===== src/rtl/word_serializer_pkg.sv =====
// Shared types and sizing helpers for the word serializer.
package word_serializer_pkg;

    typedef enum logic [1:0] {
        IDLE   = 2'b00,
        SHIFT  = 2'b01,
        PARITY = 2'b10
    } state_t;

    function automatic int cnt_width(input int width);
        return $clog2(width + 1);
    endfunction

endpackage


===== src/rtl/word_serializer_bit_down_counter.sv =====
// Loadable down-counter with enable, async clear and a count==1 flag.
module bit_down_counter
    import word_serializer_pkg::*;
#(
    parameter int WIDTH = 5,
    parameter int CW    = cnt_width(WIDTH)
) (
    input  logic          clk,
    input  logic          clr,
    input  logic          load,
    input  logic [CW-1:0] load_val,
    input  logic          en,
    output logic          is_one
);

    logic [CW-1:0] count;

    // Saturates at zero so a stray enable can never wrap the count.
    always_ff @(posedge clk or posedge clr) begin
        if (clr) begin
            count <= '0;
        end else if (load) begin
            count <= load_val;
        end else if (en && (count != '0)) begin
            count <= count - CW'(1);
        end
    end

    assign is_one = (count == CW'(1));

endmodule


===== src/rtl/word_serializer.sv =====
// Parallel-in/serial-out loader, MSB first, with valid/ready input and stall.
// Optional even-parity trailer bit enabled by WORD_SERIALIZER_PARITY_EN.
module word_serializer
    import word_serializer_pkg::*;
#(
    parameter int WIDTH = 5
) (
    input  logic             clk,
    input  logic             clr,
    input  logic [WIDTH-1:0] load_data,
    input  logic             load_valid,
    output logic             load_ready,
    input  logic             ser_en,
    output logic             ser_out,
    output logic             ser_valid,
    output logic             busy,
    output logic             frame_done
);

    localparam int            CW   = cnt_width(WIDTH);
    localparam logic [CW-1:0] FULL = CW'(WIDTH);

    state_t           state, state_nx;
    logic [WIDTH-1:0] shreg;
    logic             cnt_load, cnt_en, cnt_one, done_nx;

    bit_down_counter #(.WIDTH(WIDTH), .CW(CW)) u_cnt (
        .clk      (clk),
        .clr      (clr),
        .load     (cnt_load),
        .load_val (FULL),
        .en       (cnt_en),
        .is_one   (cnt_one)
    );

    always_comb begin
        state_nx = state;
        cnt_load = 1'b0;
        cnt_en   = 1'b0;
        done_nx  = 1'b0;
        case (state)
            IDLE: begin
                if (load_valid) begin
                    cnt_load = 1'b1;
                    state_nx = SHIFT;
                end
            end
            SHIFT: begin
                if (ser_en) begin
                    cnt_en = 1'b1;
                    if (cnt_one) begin
`ifdef WORD_SERIALIZER_PARITY_EN
                        state_nx = PARITY;
`else
                        state_nx = IDLE;
                        done_nx  = 1'b1;
`endif
                    end
                end
            end
`ifdef WORD_SERIALIZER_PARITY_EN
            PARITY: begin
                if (ser_en) begin
                    state_nx = IDLE;
                    done_nx  = 1'b1;
                end
            end
`endif
            default: state_nx = IDLE;
        endcase
    end

    always_ff @(posedge clk or posedge clr) begin
        if (clr) begin
            state      <= IDLE;
            frame_done <= 1'b0;
            shreg      <= '0;
        end else begin
            state      <= state_nx;
            frame_done <= done_nx;
            if (cnt_load) begin
                shreg <= load_data;
            end else if (cnt_en) begin
                shreg <= {shreg[WIDTH-2:0], 1'b0};
            end
        end
    end

`ifdef WORD_SERIALIZER_PARITY_EN
    logic parity;

    always_ff @(posedge clk or posedge clr) begin
        if (clr) begin
            parity <= 1'b0;
        end else if (cnt_load) begin
            parity <= ^load_data;
        end
    end
`endif

    // Outputs decode registered state only; no input reaches an output.
    always_comb begin
        ser_out = 1'b0;
        case (state)
            SHIFT:   ser_out = shreg[WIDTH-1];
`ifdef WORD_SERIALIZER_PARITY_EN
            PARITY:  ser_out = parity;
`endif
            default: ser_out = 1'b0;
        endcase
    end

    assign load_ready = (state == IDLE);
    assign busy       = (state != IDLE);
    assign ser_valid  = (state != IDLE);

endmodule


===== config.mk =====
export PLATFORM = asap7
export DESIGN_NAME = word_serializer
export DESIGN_NICKNAME = d
export VERILOG_FILES = /design/src/rtl/word_serializer_pkg.sv /design/src/rtl/word_serializer_bit_down_counter.sv /design/src/rtl/word_serializer.sv
export SDC_FILE = /design/constraint.sdc
export NUM_CORES = 1
export LEC_CHECK = 0
export BUFFER_PORTS_ARGS = -buffer_cell BUFx2_ASAP7_75t_R
export CORE_UTILIZATION = 30
export CORNER = TC
export CTS_CLUSTER_DIAMETER = 30
export DETAILED_ROUTE_END_ITERATION = 6
export GPL_TIMING_DRIVEN = 0
export HOLD_SLACK_MARGIN = 3.0
export MAX_ROUTING_LAYER = M5
export PLACE_DENSITY = 0.56
export SLEW_MARGIN = 20
export SYNTH_ARGS = -nofsm -noshare
export SYNTH_HDL_FRONTEND = slang
export SYNTH_SLANG_ARGS = --single-unit

===== constraint.sdc =====
# times in ps, capacitances in fF
create_clock -name clk -period 160 [get_ports clk]
set_input_delay 8 -clock clk [delete_from_list [all_inputs] [get_ports clk]]
set_output_delay 8 -clock clk [all_outputs]
set_load 0.5 [all_outputs]

==> flow_metrics.tcl <==
set metrics [dict create \
    whs_ps 3.884 \
    synth_area_leaders "DFFASRHQNx1 (49%), AO32x1 (7.5%), AOI21x1 (6.0%), INVx1 (5.6%), AO21x1 (4.5%)" \
    clock.fmax_ghz 5.395 \
    crit_arrival_ps 177 \
    skew_ps 1.547 \
    rr_worst_depth 5 \
    die_y_um 7.103 \
    cts.reportedPaths.clkPinSlew_ps 19 \
    synth_top_cell_area_share 0.4851 \
    reg2reg_slack_ps -25 \
    critPathTopFamily "buffers and inverters" \
    dpl-instance-area_um2 10.26 \
    place.gp.congestion 0.4886 \
    syn_inst 54 \
    tightest_slew_ps 85.00 \
    first_pass_iters 3 \
    rsz0062_at_grt "true" \
    worstReg2RegEnd "shreg[2]" \
    worstSetupEndpointType "output port" \
    period_needed_ps 185.3 \
    worst_path_largest_cell_delay_ps 65 \
    wl_per_cell_um 1.168 \
    min-delay-start "load_data[1]" \
    hold_end "shreg[1]" \
    cts_buffers 3 \
    cp_cell_sequence "BUFx6f -> INVx6 -> BUFx6f -> BUFx6f" \
    cts_tree "built" \
    multi_input_area_um2 3.149 \
    ir_worst_vdd_mv 14.80 \
    port_buffers 13 \
    worst-path-max-fanout 8 \
    criticalPathCategory "reg2out" \
    slew_headroom 0.7344 \
    antenna_cells 0 \
    syn-mean-instance-area_um2 0.1447 \
    routed-via-count 620 \
    startpoint_type "register" \
    htreeDepth 1 \
    grt_pass1_vias 601 \
    cp.depth 4 \
    yosysTopAreaCell "DFFASRHQNx1" \
    m4_wirelength_um 9 \
    fin_ws_ps -25.35 \
    syn-cell-area_um2 7.815 \
    final_util 0.4764 \
    syn2layout_area_growth_pct 50.37 \
    ioPinCount 14 \
    insertion_delay_ps 38 \
    dp_cells 112 \
    initial_core_util 0.3168 \
    n_fill_cell 119 \
    nets 100 \
    dp_worst_setup_slack_ps -21.14 \
    yosysSeqAreaShare 0.4851 \
    outcome "finished with violations" \
    slew_viol_final 0 \
    wl_m2_um 63 \
    ys_types 21 \
    clockBufferDepth 2 \
    drive_gt1_frac 0.3933 \
    p_leak_uw 0.008782 \
    m3_usage 0.06396 \
    rr_startpoint "state[0]" \
    track_usage 0.04975 \
    fin_area_um2 11.75 \
    vias_per_cell 4.960 \
    global_route.usage.m2 0.08732 \
    core_area_um2 24.67 \
    yosysWarnings 1 \
    grt_pass1_wl_um 235 \
    row_count 18 \
    cts_root_buffer "BUFx2" \
    dp_hpwl_um 109.8 \
    routed_wl_um 146 \
    antenna_left 0 \
    cpMostUsedCell "BUFx6f" \
    layoutNonFillerInstCount 125 \
    wl_m3_um 64 \
    maxCapViolCount 0 \
    cts_sinks 10 \
    regArea_um2 3.791 \
    grt_overflow_total 0 \
    holdCritPathClass "in2reg" \
    violations "negative setup slack" \
    crit_buf_inv 4 \
    grt_max_degree 11 \
    drtIter0Drc 12 \
    crit_path_top_delay_cell "DFFASRHQNx1" \
    m4_usage 0.01503 \
    power.density_mw_per_mm2 35640 \
    synth_seq_cells 10 \
    die_width_um 7.103 \
    crit_required_ps 152 \
    fp.dieArea_um2 50.45 \
    setup_violations 12 \
    drc 0 \
    grt_busiest_layer "M2" \
    finalHoldViolCount 0 \
    hold_depth 3 \
    post-route-period-util 1.158 \
]
how the worst max path moves through the flow:
stage                     startpoint   endpoint  slack [ps]
final                       state[0]  ser_valid         -25
after global routing        state[0]    ser_out         -31
after CTS                   state[0]    ser_out         -26
after detailed placement    state[0]   shreg[2]         -21
after global placement      state[0]   shreg[4]         -20
after floorplan             state[0]   shreg[4]         -15
per-stage QoR:
| stage | power, uW | TNS (ps) |
|---|---|---|
| after floorplan | 271.8 | -76.87 |
| after global placement | 308.5 | -141.5 |
| after detailed placement | 310.6 | -151.3 |
| after CTS | 406.1 | -202.1 |
| after global routing | 432.8 | -294.5 |
| final | 418.8 | -233.6 |
cell type report:
cell class,count,area share
plain buffers,4,0.03846
clock buffers,3,0.01861
inverters,11,0.04715
multi-input cells,28,0.2680
flip-flops and latches,10,0.3226
well taps,36,0.08933
tie cells,10,0.03722
repair buffers,23,0.1787
synth_stat cells:
master / instances
DFFASRHQNx1: 10
INVx1: 10
AO32x1: 5
AO21x1: 4
AOI21x1: 4
NOR2x1: 4
AND4x1: 2
BUFx2: 2
AND2x2: 1
AND3x1: 1
AND5x2: 1
AO21x2: 1
AOI211x1: 1
BUFx3: 1
BUFx6f: 1
INVx3: 1
NAND2x1: 1
OA21x2: 1
OAI21x1: 1
OR3x1: 1
TIEHIx1: 1
layer usage:
layer | vias to the layer above | part of all wire
M3 | 23 | 0.44
M7 | - | 0
M6 | 0 | 0
M1 | 243 | -
M2 | 343 | 0.43
M4 | 11 | 0.062
M5 | 0 | 0.062
flip-flops by register name, summed over array words and instances, names as in the netlist:
name	count
frame_done	1
shreg	5
u_cnt.count	3
state	1
timing repair:
| item | in CTS | in global routing |
|---|---|---|
| endpoints found under the hold margin | 12 | 0 |
| hold buffers | 4 | 0 |
| endpoints found under the setup margin | 13 | 13 |
| pin swaps | 2 | 0 |
| gates cloned | 0 | 0 |
| gates resized for setup | 9 | 2 |
| setup buffers | 5 | 1 |
worst register-to-register path: stages, from the launching register on:
cell and delay [ps]:
DFFASRHQNx1 63, BUFx6f 27, INVx6 13, BUFx6f 19, AO32x1 32, AOI21x1 14
power by group:
part / total [uW] / internal, uW / switching, uW / leakage (uW)
logic: 233 / 137 / 95.9 / 0.00689
registers: 143 / 115 / 27.3 / 0.00169
clock network: 43.0 / 19.3 / 23.7 / 0.000205
layout by cell type, fill, tap and decap left out, types with 4 or more instances in the layout:
cell type	count
BUFx2	18
INVx1	10
DFFASRHQNx1	10
TIEHIx1	10
BUFx6f	7
BUFx3	5
AO32x1	5
NOR2x1	4
AO21x1	4
AOI21x1	4
cell families (layout without fill, tap and decap cells):
group	Yosys count	after routing	synth area share
AOI/OAI and AO/OA	17	17	0.2425
DFF	10	10	0.4851
other	1	10	0.005597
and+or+nand+nor	11	11	0.1530
buffers and inverters	15	41	0.1138
No activity file was read; power rests on OpenSTA's default activity.
